`src/rtl/div_pkg.sv`:
```
// Shared definitions for the iterative divider.
// Word width, FSM encodings and state enum.
`ifndef WORD
`define WORD 64
`endif

package div_pkg;

  localparam int DIV_WIDTH = `WORD;

  localparam logic [2:0] ST_IDLE  = 3'd0;
  localparam logic [2:0] ST_SETUP = 3'd1;
  localparam logic [2:0] ST_RUN   = 3'd2;
  localparam logic [2:0] ST_FIX   = 3'd3;
  localparam logic [2:0] ST_DONE  = 3'd4;

  typedef enum logic [2:0] {
    IDLE  = ST_IDLE,
    SETUP = ST_SETUP,
    RUN   = ST_RUN,
    FIX   = ST_FIX,
    DONE  = ST_DONE
  } div_state_e;

endpackage

```
`src/rtl/div_step.sv`:
```
// One restoring shift-subtract iteration.
// Shifts next dividend bit in, trial-subtracts the divisor.
module div_step
  import div_pkg::*;
#(
  parameter int WIDTH = DIV_WIDTH
) (
  input  logic [WIDTH-1:0] rem,
  input  logic [WIDTH-1:0] divisor,
  input  logic             bit_in,
  output logic [WIDTH-1:0] new_rem,
  output logic             q_bit
);

  logic [WIDTH:0] shifted;
  logic [WIDTH:0] diff;

  assign shifted = {rem, bit_in};
  assign diff    = shifted - {1'b0, divisor};
  // Borrow out of the trial subtract means "restore"
  assign q_bit   = ~diff[WIDTH];
  assign new_rem = q_bit ? diff[WIDTH-1:0]
                         : shifted[WIDTH-1:0];

endmodule

```
`src/rtl/div_sequencer.sv`:
```
// Multi-cycle signed/unsigned divider sequencer.
// Stalls the pipeline while the restoring loop runs.
module div_sequencer
  import div_pkg::*;
#(
  parameter int WIDTH = DIV_WIDTH
) (
  input  logic             clk,
  input  logic             reset,
  input  logic             start,
  input  logic             is_signed,
  input  logic [WIDTH-1:0] dividend,
  input  logic [WIDTH-1:0] divisor,
  output logic             stall,
  output logic             done,
  output logic [WIDTH-1:0] quotient,
  output logic [WIDTH-1:0] remainder,
  output logic             div_by_zero
);

  localparam int CW = $clog2(WIDTH + 1);

  logic [2:0]       state;
  logic [WIDTH-1:0] a_q;
  logic [WIDTH-1:0] b_q;
  logic [WIDTH-1:0] acc_q;
  logic [WIDTH-1:0] rem_q;
  logic             sgn_q;
  logic             q_neg;
  logic             r_neg;
  logic [CW-1:0]    cnt;

  logic             a_neg;
  logic             b_neg;
  logic [WIDTH-1:0] a_mag;
  logic [WIDTH-1:0] b_mag;
  logic [WIDTH-1:0] step_rem;
  logic             step_q;

  assign a_neg = sgn_q & a_q[WIDTH-1];
  assign b_neg = sgn_q & b_q[WIDTH-1];
  assign a_mag = a_neg ? -a_q : a_q;
  assign b_mag = b_neg ? -b_q : b_q;

  div_step #(
    .WIDTH(WIDTH)
  ) u_step (
    .rem     (rem_q),
    .divisor (b_q),
    .bit_in  (acc_q[WIDTH-1]),
    .new_rem (step_rem),
    .q_bit   (step_q)
  );

  assign stall = ~reset & (
    (state == ST_SETUP) |
    (state == ST_RUN)   |
    (state == ST_FIX)   |
    ((state == ST_IDLE) & start));

  always_ff @(posedge clk) begin
    if (reset) begin
      state       <= ST_IDLE;
      a_q         <= '0;
      b_q         <= '0;
      acc_q       <= '0;
      rem_q       <= '0;
      sgn_q       <= 1'b0;
      q_neg       <= 1'b0;
      r_neg       <= 1'b0;
      cnt         <= '0;
      done        <= 1'b0;
      quotient    <= '0;
      remainder   <= '0;
      div_by_zero <= 1'b0;
    end else begin
      done <= 1'b0;
      case (state)
        ST_IDLE: begin
          if (start) begin
            a_q   <= dividend;
            b_q   <= divisor;
            sgn_q <= is_signed;
            state <= ST_SETUP;
          end
        end
        ST_SETUP: begin
          q_neg <= a_neg ^ b_neg;
          r_neg <= a_neg;
          acc_q <= a_mag;
          b_q   <= b_mag;
          rem_q <= '0;
          cnt   <= CW'(WIDTH);
          // Zero divisor skips the loop; raw dividend is the remainder
          if (b_q == '0) begin
            quotient    <= '0;
            remainder   <= a_q;
            div_by_zero <= 1'b1;
            done        <= 1'b1;
            state       <= ST_DONE;
          end else begin
            state <= ST_RUN;
          end
        end
        ST_RUN: begin
          acc_q <= {acc_q[WIDTH-2:0], step_q};
          rem_q <= step_rem;
          cnt   <= cnt - CW'(1);
          if (cnt == CW'(1)) state <= ST_FIX;
        end
        ST_FIX: begin
          quotient    <= q_neg ? -acc_q : acc_q;
          remainder   <= r_neg ? -rem_q : rem_q;
          div_by_zero <= 1'b0;
          done        <= 1'b1;
          state       <= ST_DONE;
        end
        ST_DONE: begin
          state <= ST_IDLE;
        end
        default: begin
          state <= ST_IDLE;
        end
      endcase
    end
  end

endmodule

```
`config.mk`:
```
export PLATFORM = ihp-sg13g2
export DESIGN_NAME = div_sequencer
export DESIGN_NICKNAME = d
export VERILOG_FILES = /design/src/rtl/div_pkg.sv /design/src/rtl/div_step.sv /design/src/rtl/div_sequencer.sv
export SDC_FILE = /design/constraint.sdc
export NUM_CORES = 1
export LEC_CHECK = 0
export BUFFER_PORTS_ARGS = -buffer_cell sg13g2_buf_2
export CORE_ASPECT_RATIO = 1.2
export CORE_MARGIN = 22
export CORE_UTILIZATION = 40
export DETAILED_ROUTE_END_ITERATION = 10
export PLACE_DENSITY = 0.68
export SETUP_SLACK_MARGIN = 0.2
export SYNTH_ARGS = -nofsm -noshare
export SYNTH_HDL_FRONTEND = slang
export SYNTH_HIERARCHICAL = 1
export SYNTH_SLANG_ARGS = --single-unit
```
`constraint.sdc`:
```
create_clock -name clk -period 8.4 [get_ports clk]
set_clock_uncertainty 0.05 [all_clocks]
set_input_delay 0.84 -clock clk [delete_from_list [all_inputs] [get_ports clk]]
set_output_delay 0.84 -clock clk [all_outputs]
set_load 0.01 [all_outputs]
```
`ihp-sg13g2_excerpts/config.mk`:
```
# From ihp-sg13g2/config.mk (excerpt)
# The design's config.mk overrides what is set with ?=.
export DONT_USE_CELLS += \
sg13g2_lgcp_1 \
sg13g2_sighold \
sg13g2_slgcp_1 \
sg13g2_dfrbp_2
export IO_PLACER_V ?= Metal2
export IO_PLACER_H ?= Metal3
export MIN_ROUTING_LAYER    ?= Metal2
export MAX_ROUTING_LAYER    ?= Metal5
```
`ihp-sg13g2_excerpts/tech.lef`:
```
# From ihp-sg13g2/lef/sg13g2_tech.lef (excerpt)
LAYER Metal1
  TYPE ROUTING ;
  DIRECTION HORIZONTAL ;
  PITCH 0.42 ;
  WIDTH 0.16 ;
END Metal1
LAYER Metal2
  TYPE ROUTING ;
  DIRECTION VERTICAL ;
  PITCH 0.48 ;
  WIDTH 0.20 ;
END Metal2
LAYER Metal3
  TYPE ROUTING ;
  DIRECTION HORIZONTAL ;
  PITCH 0.42 ;
  WIDTH 0.20 ;
END Metal3
LAYER Metal4
  TYPE ROUTING ;
  DIRECTION VERTICAL ;
  PITCH 0.48 ;
  WIDTH 0.20 ;
END Metal4
LAYER Metal5
  TYPE ROUTING ;
  DIRECTION HORIZONTAL ;
  PITCH 0.42 ;
  WIDTH 0.20 ;
END Metal5
# From ihp-sg13g2/lef/sg13g2_stdcell.lef (excerpt)
SITE CoreSite
  CLASS CORE ;
  SIZE 0.48 BY 3.78 ;
END CoreSite
```
`ihp-sg13g2_excerpts/setRC.tcl`:
```
# From ihp-sg13g2/setRC.tcl (excerpt)
# Resistance in kohm and capacitance in pF, per um of wire. Final timing uses extracted values instead.
set_layer_rc -layer Metal2 -resistance 2.53519E-03 -capacitance 1.69121E-04
set_layer_rc -layer Metal3 -resistance 1.54329E-03 -capacitance 1.82832E-04
set_layer_rc -layer Metal4 -resistance 6.31424E-04 -capacitance 1.66454E-04
set_layer_rc -layer Metal5 -resistance 6.84051E-04 -capacitance 8.57431E-05
set_wire_rc -signal -resistance 2.07259E-03 -capacitance 1.73072E-04
set_wire_rc -clock -resistance 2.48603E-03 -capacitance 1.44812E-04
```
`ihp-sg13g2_excerpts/cells.lib`:
```
/* Excerpt of the cell library that the flow read, with its values unchanged. It holds, for a
   selection of cell families, the type with the most instances after synthesis. It also covers part
   of the worst setup path after synthesis. Delay tables are given for some arcs of that path. The
   other tables are samples, cut to their first index points. Other cells, attributes and tables are
   omitted. */
/* ihp-sg13g2/lib/sg13g2_stdcell_typ_1p20V_25C.lib */
library (sg13g2_stdcell_typ_1p20V_25C) {
  delay_model : table_lookup;
  capacitive_load_unit (1,pf);
  leakage_power_unit : "1pW";
  time_unit : "1ns";
  voltage_unit : "1V";
  input_threshold_pct_fall : 50;
  input_threshold_pct_rise : 50;
  nom_temperature : 25;
  nom_voltage : 1.2;
  output_threshold_pct_fall : 50;
  output_threshold_pct_rise : 50;
  slew_lower_threshold_pct_fall : 20;
  slew_lower_threshold_pct_rise : 20;
  slew_upper_threshold_pct_fall : 80;
  slew_upper_threshold_pct_rise : 80;
  operating_conditions (sg13g2_stdcell_typ_1p20V_25C) {
    process : 1;
    temperature : 25;
    voltage : 1.2;
  }
  lu_table_template (TIMING_DELAY_7x7ds1) {
    variable_1 : input_net_transition;
    variable_2 : total_output_net_capacitance;
  }
  power_lut_template (passive_POWER_7x1ds1) {
    variable_1 : input_transition_time;
  }
  cell (sg13g2_a21oi_2) {
    area : 14.5152;
    pin (Y) {
      direction : "output";
      function : "!((A1*A2)+B1)";
      max_capacitance : 0.6;
      timing () {
        related_pin : "A2";
        timing_sense : negative_unate;
        timing_type : combinational;
        cell_rise (TIMING_DELAY_7x7ds1) {
          index_1 ("0.0186, 0.0966, 0.174, 0.3294, 0.6408, 1.263, 2.5074");
          index_2 ("0.001, 0.0468, 0.078, 0.1296, 0.216, 0.36, 0.6");
          values ( \
            "0.0509954, 0.185723, 0.276053, 0.425305, 0.674506, 1.09062, 1.78287", \
            "0.0785486, 0.218856, 0.309313, 0.458601, 0.708429, 1.12431, 1.81796", \
            "0.0945351, 0.246691, 0.338073, 0.487466, 0.737381, 1.15398, 1.84574", \
            "0.115043, 0.29586, 0.39299, 0.545452, 0.796008, 1.21197, 1.90491", \
            "0.139365, 0.374467, 0.487033, 0.653668, 0.913164, 1.33236, 2.02566", \
            "0.166534, 0.485578, 0.62723, 0.82579, 1.11708, 1.55978, 2.26214", \
            "0.203125, 0.633946, 0.824522, 1.08217, 1.43557, 1.9471, 2.70491" \
          );
        }
      }
    }
    pin (A1) {
      direction : "input";
      capacitance : 0.00581304;
    }
    pin (A2) {
      direction : "input";
      capacitance : 0.00608028;
    }
    pin (B1) {
      direction : "input";
      capacitance : 0.00564011;
    }
  }
  cell (sg13g2_buf_1) {
    area : 7.2576;
    cell_leakage_power : 110.317;
    pin (X) {
      direction : "output";
      function : "A";
      max_capacitance : 0.3;
    }
    pin (A) {
      direction : "input";
      capacitance : 0.00226339;
    }
  }
  cell (sg13g2_dfrbpq_1) {
    area : 48.9888;
    cell_leakage_power : 510.516;
    pin (Q) {
      direction : "output";
      function : "IQ";
      max_capacitance : 0.3;
      timing () {
        related_pin : "CLK";
        timing_sense : non_unate;
        timing_type : rising_edge;
        cell_rise (TIMING_DELAY_7x7ds1) {
          index_1 ("0.0186, 0.0966, 0.174, 0.3294, 0.6408, 1.263, 2.5074");
          index_2 ("0.001, 0.0234, 0.039, 0.0648, 0.108, 0.18, 0.3");
          values ( \
            "0.156312, 0.221556, 0.264872, 0.336742, 0.456284, 0.655461, 0.98727", \
            "0.193883, 0.259702, 0.303134, 0.374646, 0.494267, 0.693571, 1.02603", \
            "0.219552, 0.28525, 0.328671, 0.400172, 0.519756, 0.718981, 1.05283", \
            "0.258003, 0.323679, 0.367198, 0.438686, 0.558207, 0.75734, 1.0894", \
            "0.313349, 0.378983, 0.422406, 0.494019, 0.613563, 0.812697, 1.14462", \
            "0.389671, 0.455303, 0.498808, 0.570266, 0.689911, 0.889149, 1.22102", \
            "0.492522, 0.55849, 0.601935, 0.673454, 0.793027, 0.992345, 1.32417" \
          );
        }
      }
    }
    pin (CLK) {
      direction : "input";
      capacitance : 0.00276968;
      internal_power () {
        rise_power (passive_POWER_7x1ds1) {
          index_1 ("0.0186, 0.0966, 0.174");
          values ( \
            "0.0110468, 0.0106605, 0.0106869" \
          );
        }
      }
    }
    pin (D) {
      direction : "input";
      capacitance : 0.00141962;
    }
    pin (RESET_B) {
      direction : "input";
      capacitance : 0.00508666;
    }
    ff (IQ,IQN) {
      clear : "RESET_B'";
      clocked_on : "CLK";
      next_state : "D";
    }
  }
  cell (sg13g2_o21ai_1) {
    area : 9.072;
    cell_leakage_power : 126.64;
    pin (Y) {
      direction : "output";
      function : "!((A1+A2)*B1)";
      max_capacitance : 0.3;
    }
    pin (A1) {
      direction : "input";
      capacitance : 0.00337155;
    }
    pin (A2) {
      direction : "input";
      capacitance : 0.0033406;
    }
    pin (B1) {
      direction : "input";
      capacitance : 0.00320963;
    }
  }
}
```
== After elaboration in Yosys (flattened, before gate mapping) ==
Index checks and enable logic that the tools add are counted.
Operators by class
  add/subtract/negate cells: 6
  reduce and logical (&&, ||, !) cells: 9
  bitwise gates (word level): 10
  equality and inequality tests: 8
  mux-type cells: 22
Operators with widths (count)
  $pmux 64 s2: 5
  $mux 64: 8
  $neg 64->64: 4
  $sub 65x64->65: 1
  $logic_not 64->1: 1
  $pmux 7 s2: 1
  $pmux 3 s4: 1
  $mux 3: 3
  $eq 7x1->1 const B: 1
  $sub 7x1->7 const B: 1
  $eq 3x2->1 const B: 2
  $reduce_and 2->1: 3
  $reduce_bool 2->1: 3
  $and 1x1->1: 4
  $ne 2x1->1 const B: 2
  $ne 2x2->1 const B: 2
  $pmux 1 s2: 2
  $eq 3x1->1 const B: 1
  $logic_not 3->1: 1
  $or 1x1->1: 3
  $reduce_and 3->1: 1
  $mux 1: 2
  $not 1->1: 2
  $xor 1x1->1: 1
Word-level totals
  flip-flop bits (word level): 399
  output and inout bits: 131
  bits of input ports: 132

== Longest topological paths before layout ==
  word-level depth: 5
  gate-level depth with buffers: 22

== Cells and area by module ==
Netlist, hierarchy kept.
Modules (own cells, without submodules)
  div_sequencer: cells an instance 3118, seq. area each 19546.5 um^2, instances 1, area an instance 45554.6 um^2
  div_step: cells an instance 893, seq. area each 0.0 um^2, instances 1, area an instance 9055.5 um^2

== Worst setup path before layout ==
OpenSTA, ideal clock, no wires.
  path kind: reg2reg
  start: register rem_q[21]
  end: register rem_q[63]
  setup time: 0.124 ns
  arrival time: 2.474 ns
  slack: 5.752 ns
  stages on the path, launching flop included: 23
  path through: dfrbpq_1 > buf_8 > nand2b_1 > nand4_1 > or2_1 > buf_4 > or4_1 > nand4_1 > buf_4 > and3_1 > a221oi_1 > a21oi_2 > nand2_2 > a221oi_1 > o21ai_1 > a221oi_1 > nor3_2 > a221oi_1 > or3_1 > nand3_1 > xnor2_1 > a22oi_1 > nor2_1
On the way
  cells in the longest elaborated chain, start to end: 3
RTL lines
  from (decl): RTL line div_sequencer.sv:27  | logic [WIDTH-1:0] rem_q;
  from (signal assigned): RTL line div_sequencer.sv:107  | rem_q <= step_rem;
  $sub 65x64->65: RTL line div_step.sv:19  | assign diff = shifted - {1'b0, divisor};
  $mux 64: RTL line div_step.sv:22  | assign new_rem = q_bit ? diff[WIDTH-1:0]
  via step_rem[63]: RTL line div_sequencer.sv:37  | logic [WIDTH-1:0] step_rem;
  $pmux 64 s2: RTL line div_sequencer.sv:78  | case (state)
The timed path passes the listed nets, and every way through them passes these cells.
A chain may end at the register's enable or synchronous reset.

== Worst setup path after layout ==
  start: register acc_q[63]
  end: register rem_q[13]
On the way
  cells in the longest elaborated chain, start to end: 3
RTL lines
  from (decl): RTL line div_sequencer.sv:26  | logic [WIDTH-1:0] acc_q;
  from (signal assigned): RTL line div_sequencer.sv:90  | acc_q <= a_mag;
  from (signal assigned): RTL line div_sequencer.sv:106  | acc_q <= {acc_q[WIDTH-2:0], step_q};
  $sub 65x64->65: RTL line div_step.sv:19
  $mux 64: RTL line div_step.sv:22
  via step_rem[13]: RTL line div_sequencer.sv:37
  $pmux 64 s2: RTL line div_sequencer.sv:78
The timed path passes the listed nets, and every way through them passes these cells.

== Use of the excerpt's cells after synthesis ==
Instances and area
  dfrbpq_1: count 399, total area 19546.5 um^2
  buf_1: count 394, total area 2859.5 um^2
  o21ai_1: count 375, total area 3402.0 um^2
  a21oi_2: count 3, total area 43.5 um^2
  other types (34): count 2840, total area 28758.5 um^2
  all cells: count 4011, total area 54610.0 um^2

== Worst setup path after synthesis, arc by arc ==
OpenSTA, ideal clock, no wires.
Start of the path
  path kind: reg2reg
  clock arrival at the launching flip-flop: 0.0000 ns
Arcs
  dfrbpq_1: timing arc CLK -> Q, edges rise -> rise, input slew 0.0000 ns, fanout 5, load capacitance 0.0225 pF, cell delay 0.2098 ns, output arrival 0.2098 ns
  buf_8: timing arc A -> X, edges rise -> rise, input slew 0.0996 ns, fanout 6, load capacitance 0.0193 pF, cell delay 0.1019 ns, output arrival 0.3117 ns
  nand2b_1: timing arc A_N -> Y, edges rise -> rise, input slew 0.0269 ns, fanout 2, load capacitance 0.0060 pF, cell delay 0.0704 ns, output arrival 0.3821 ns
  nand4_1: timing arc D -> Y, edges rise -> fall, input slew 0.0478 ns, fanout 3, load capacitance 0.0075 pF, cell delay 0.1444 ns, output arrival 0.5265 ns
  or2_1: timing arc B -> X, edges fall -> fall, input slew 0.1246 ns, fanout 1, load capacitance 0.0036 pF, cell delay 0.1337 ns, output arrival 0.6602 ns
  buf_4: timing arc A -> X, edges fall -> fall, input slew 0.0321 ns, fanout 5, load capacitance 0.0148 pF, cell delay 0.0785 ns, output arrival 0.7387 ns
  or4_1: timing arc A -> X, edges fall -> fall, input slew 0.0269 ns, fanout 1, load capacitance 0.0029 pF, cell delay 0.1964 ns, output arrival 0.9351 ns
  nand4_1: timing arc D -> Y, edges fall -> rise, input slew 0.0418 ns, fanout 1, load capacitance 0.0039 pF, cell delay 0.0529 ns, output arrival 0.9880 ns
  buf_4: timing arc A -> X, edges rise -> rise, input slew 0.0444 ns, fanout 6, load capacitance 0.0177 pF, cell delay 0.0984 ns, output arrival 1.0864 ns
  and3_1: timing arc C -> X, edges rise -> rise, input slew 0.0360 ns, fanout 1, load capacitance 0.0029 pF, cell delay 0.1160 ns, output arrival 1.2024 ns
  a221oi_1: timing arc C1 -> Y, edges rise -> fall, input slew 0.0370 ns, fanout 1, load capacitance 0.0060 pF, cell delay 0.0437 ns, output arrival 1.2461 ns
  a21oi_2: timing arc A2 -> Y, edges fall -> rise, input slew 0.0952 ns, fanout 5, load capacitance 0.0236 pF, cell delay 0.1473 ns, output arrival 1.3934 ns
  nand2_2: timing arc B -> Y, edges rise -> fall, input slew 0.1337 ns, fanout 1, load capacitance 0.0030 pF, cell delay 0.0690 ns, output arrival 1.4623 ns
  a221oi_1: timing arc B2 -> Y, edges fall -> rise, input slew 0.0347 ns, fanout 1, load capacitance 0.0033 pF, cell delay 0.1338 ns, output arrival 1.5961 ns
  o21ai_1: timing arc B1 -> Y, edges rise -> fall, input slew 0.1115 ns, fanout 3, load capacitance 0.0090 pF, cell delay 0.0957 ns, output arrival 1.6919 ns
  a221oi_1: timing arc A1 -> Y, edges fall -> rise, input slew 0.0779 ns, fanout 1, load capacitance 0.0057 pF, cell delay 0.1707 ns, output arrival 1.8626 ns
  nor3_2: timing arc A -> Y, edges rise -> fall, input slew 0.1404 ns, fanout 2, load capacitance 0.0078 pF, cell delay 0.0790 ns, output arrival 1.9415 ns
  a221oi_1: timing arc C1 -> Y, edges fall -> rise, input slew 0.0505 ns, fanout 2, load capacitance 0.0060 pF, cell delay 0.1103 ns, output arrival 2.0518 ns
  or3_1: timing arc B -> X, edges rise -> rise, input slew 0.1460 ns, fanout 1, load capacitance 0.0031 pF, cell delay 0.1237 ns, output arrival 2.1755 ns
  nand3_1: timing arc B -> Y, edges rise -> fall, input slew 0.0287 ns, fanout 1, load capacitance 0.0051 pF, cell delay 0.0814 ns, output arrival 2.2569 ns
  xnor2_1: timing arc B -> Y, edges fall -> fall, input slew 0.0712 ns, fanout 1, load capacitance 0.0031 pF, cell delay 0.1023 ns, output arrival 2.3593 ns
  a22oi_1: timing arc A1 -> Y, edges fall -> rise, input slew 0.0459 ns, fanout 1, load capacitance 0.0030 pF, cell delay 0.0757 ns, output arrival 2.4350 ns
  nor2_1: timing arc B -> Y, edges rise -> fall, input slew 0.0760 ns, fanout 1, load capacitance 0.0014 pF, cell delay 0.0389 ns, output arrival 2.4739 ns
At the end point
  arrival time: 2.4739 ns
  data required time: 8.2262 ns
  slack: 5.7523 ns

==> flow_metrics.tcl <==
set metrics [dict create \
    reg2reg_to "rem_q[13]" \
    cts_tree "done" \
    diodes 0 \
    post_drt_via_cell_ratio 6.29 \
    htreeDepth 3 \
    switchingPower_mw 1.08 \
    timing.rr.start "acc_q[63]" \
    p_leak_nw 4880 \
    grt-ovfl-total 0 \
    grt_antenna_before_repair 0 \
    drcViolationCount 0 \
    cp-end-kind "flip-flop" \
    slew_viol_final 0 \
    setup_violations 0 \
    cts-buffers-inserted 59 \
    p_per_area_nw_per_um2 83.9 \
    ir_drop_uv 2810 \
    cts.repair.resized 0 \
    drive_gt1_share_pct 8.73 \
    hp-start "quotient[37]" \
    grtUsagemetal3_pct 16.0 \
    hpwl_mm 108 \
    grt_pass1_wl_mm 197 \
    synth_seq_cells 399 \
    cts_sinks 399 \
    clkPwrFrac_pct 34.2 \
    worstMarginPinSlew_ns 0.812 \
    post-cts-setup-buffers 0 \
    whs_path_depth 2 \
    die_y_um 449 \
    taps 0 \
    syn_to_final_growth_pct 11.0 \
    metal2_usage_pct 23.4 \
    synthDistinctLibCells 38 \
    clock_latency_ns 0.30 \
    drt_wl_total_mm 132 \
    drt-pass1-iter-count 5 \
    p_int_mw 4.00 \
    drtIter0Drc 1766 \
    required_ns 8.53 \
    ant_nets 0 \
    startpoint "acc_q[63]" \
    worstSetupPathType "flip-flop to flip-flop" \
    maxCapViolCount 0 \
    post_drt_wl_per_cell_um 28.8 \
    die_w_um 381 \
    nets 4696 \
    yosysTopAreaCell "dfrbpq_1" \
    ys.flop_type "dfrbpq_1" \
    rsz0062_at_grt "no" \
    vias 28700 \
    grt_start_max_net_pins 9 \
    slew_headroom_pct 67.6 \
    rr_worst_depth 22 \
    fmax_ghz 0.256 \
    dp_slack_ns 4.49 \
    fin_setup_tns_ns 0 \
    start_util_pct 40.5 \
    netSwitchingFraction_pct 21.2 \
    drv_fanout 0 \
    ff2ff_setup_slack_ns 4.49 \
    synth.avg_cell_area_um2 13.6 \
    seq_area_frac_synth_pct 35.8 \
    rows 106 \
    portBuffers 262 \
    timing.final.ws_setup_ns 4.49 \
    grtUsageTotal_pct 9.75 \
    grt.metal4_usage_pct 0.203 \
    min_period_ns 3.91 \
    hold_path_class "flip-flop to flip-flop" \
    core-area_um2 135000 \
    ys_warn_count 4 \
    path_clk_slew_ns 0.02 \
    p_seq_share_pct 53.7 \
    crit_fanout 8 \
    design.portCount 263 \
    routabilityCongestion 0.515 \
    finalHoldViolations 0 \
    p_comb_share_pct 12.1 \
    yosysTopAreaCellShare_pct 35.8 \
    min_period_over_period_pct 46.5 \
    status "finished clean" \
    die_area_um2 171000 \
    critPathArrivalTime_ns 4.03 \
    clockBufferDepth 3 \
    synth_cells 4011 \
    hold_buffers 0 \
    syn_area_um2 54600 \
    root_buffer "buf_16" \
    grt-busiest-layer "Metal2" \
    grt_pass1_vias 27900 \
    synth_area_leaders "dfrbpq_1 (36%), o21ai_1 (6.2%), xnor2_1 (5.3%)" \
    min_to "quotient[37]" \
    startpoint_type "flip-flop" \
]
stage by stage:
stage	power (mW)	cell area (um2)	std cells	utilization [%]	hold slack, ns
final	5.08	60600	4569	44.9	0.232
after global routing	5.24	60600	4569	44.9	0.252
after CTS	5.08	60600	4569	44.9	0.237
after detailed placement	3.36	57700	4503	42.7	0.230
after global placement	3.35	57700	4503	42.7	0.227
after floorplan	3.21	57500	4409	-	0.232
area by class of cell:
class | count | area, um2
sequential | 399 | 19500
multi-input combinational | 2903 | 29200
tie | 399 | 2900
timing repair buffer | 660 | 5270
clock inverter | 1 | 5.44
inverter | 142 | 773
fill | 8451 | 74400
clock buffer | 65 | 2950
registers in the layout (all words and copies together) (netlist names):
register and flops:
a_q 64, quotient 64, cnt 7, done 1, div_by_zero 1, rem_q 64, acc_q 64, q_neg 1
remainder 64, sgn_q 1, state 3, r_neg 1, b_q 64
cell usage in the layout, fill, tap and decap left out, types with 95 or more instances in the layout:
cell type,count
dfrbpq_1,399
tiehi,399
buf_1,398
o21ai_1,375
nand2_1,367
a21oi_1,304
nor2_1,279
buf_2,262
xnor2_1,201
nand3_1,160
inv_1,143
nor3_1,139
a22oi_1,138
a221oi_1,98
nor4_1,96
nand2b_1,95
power groups by stage:
stage / clock network (mW) / registers [mW] / logic [mW]
after floorplan: 0 / 2.71 / 0.501
after global placement: 0 / 2.75 / 0.598
after detailed placement: 0 / 2.75 / 0.602
after CTS: 1.74 / 2.73 / 0.605
after global routing: 1.82 / 2.74 / 0.680
final: 1.74 / 2.73 / 0.614
per-layer routing:
metal	part of all wire, %	routed length (um)
Metal2	49	64900
Metal3	46	60400
Metal4	4.7	6250
Metal5	0.053	70
how the worst max path moves through the flow:
stage | end | cells past startpoint | slack [ns]
after floorplan | rem_q[63] | 22 | 5.75
after global placement | rem_q[12] | 22 | 4.58
after detailed placement | rem_q[14] | 22 | 4.49
after CTS | rem_q[12] | 22 | 4.47
after global routing | rem_q[13] | 22 | 4.21
final | rem_q[13] | 22 | 4.49
synthesized netlist by cell type, types with 3 or more instances:
cell type / number
nor3_1: 139
a21oi_1: 304
nand2_2: 44
nor4_1: 96
and2_1: 63
nor3_2: 6
and3_1: 28
o21ai_1: 375
buf_8: 19
buf_4: 40
buf_16: 5
mux2_1: 34
nor4_2: 16
dfrbpq_1: 399
and4_1: 9
nor2b_1: 67
or3_1: 32
or2_1: 87
a21oi_2: 3
a22oi_1: 138
nand3_1: 160
nand3b_1: 41
nand4_1: 63
inv_1: 142
or4_1: 43
buf_2: 108
xor2_1: 80
xnor2_1: 201
buf_1: 394
nand2b_1: 95
a221oi_1: 98
nand2_1: 367
a21o_1: 32
nor2_1: 279
kinds of logic (layout without fill, tap and decap cells):
group	count (synthesis)	in the layout	share of synthesized area, %
AND/OR/NAND/NOR	1638	1638	27.4
AO/OA/AOI/OAI	950	950	17.5
buffers and inverters	708	868	10.7
flip-flops	399	399	35.8
XOR/XNOR	281	281	7.47
multiplexers	34	34	1.13
other	1	399	0.0133
critical path, stage by stage, from the launching register on:
cell	delay [ns]
dfrbpq_1	0.28
nand2b_2	0.18
a221oi_1	0.19
nand2_1	0.10
a221oi_1	0.23
a21o_1	0.24
nand2_2	0.09
a22oi_1	0.27
nand2_2	0.14
or4_1	0.24
a21o_1	0.11
a221oi_1	0.11
or3_1	0.16
o21ai_1	0.09
xor2_1	0.13
buf_1	0.21
buf_1	0.22
buf_1	0.19
buf_1	0.20
nand2_1	0.10
xnor2_1	0.11
a22oi_1	0.09
nor2_1	0.05
(Power assumes the default switching activity.)
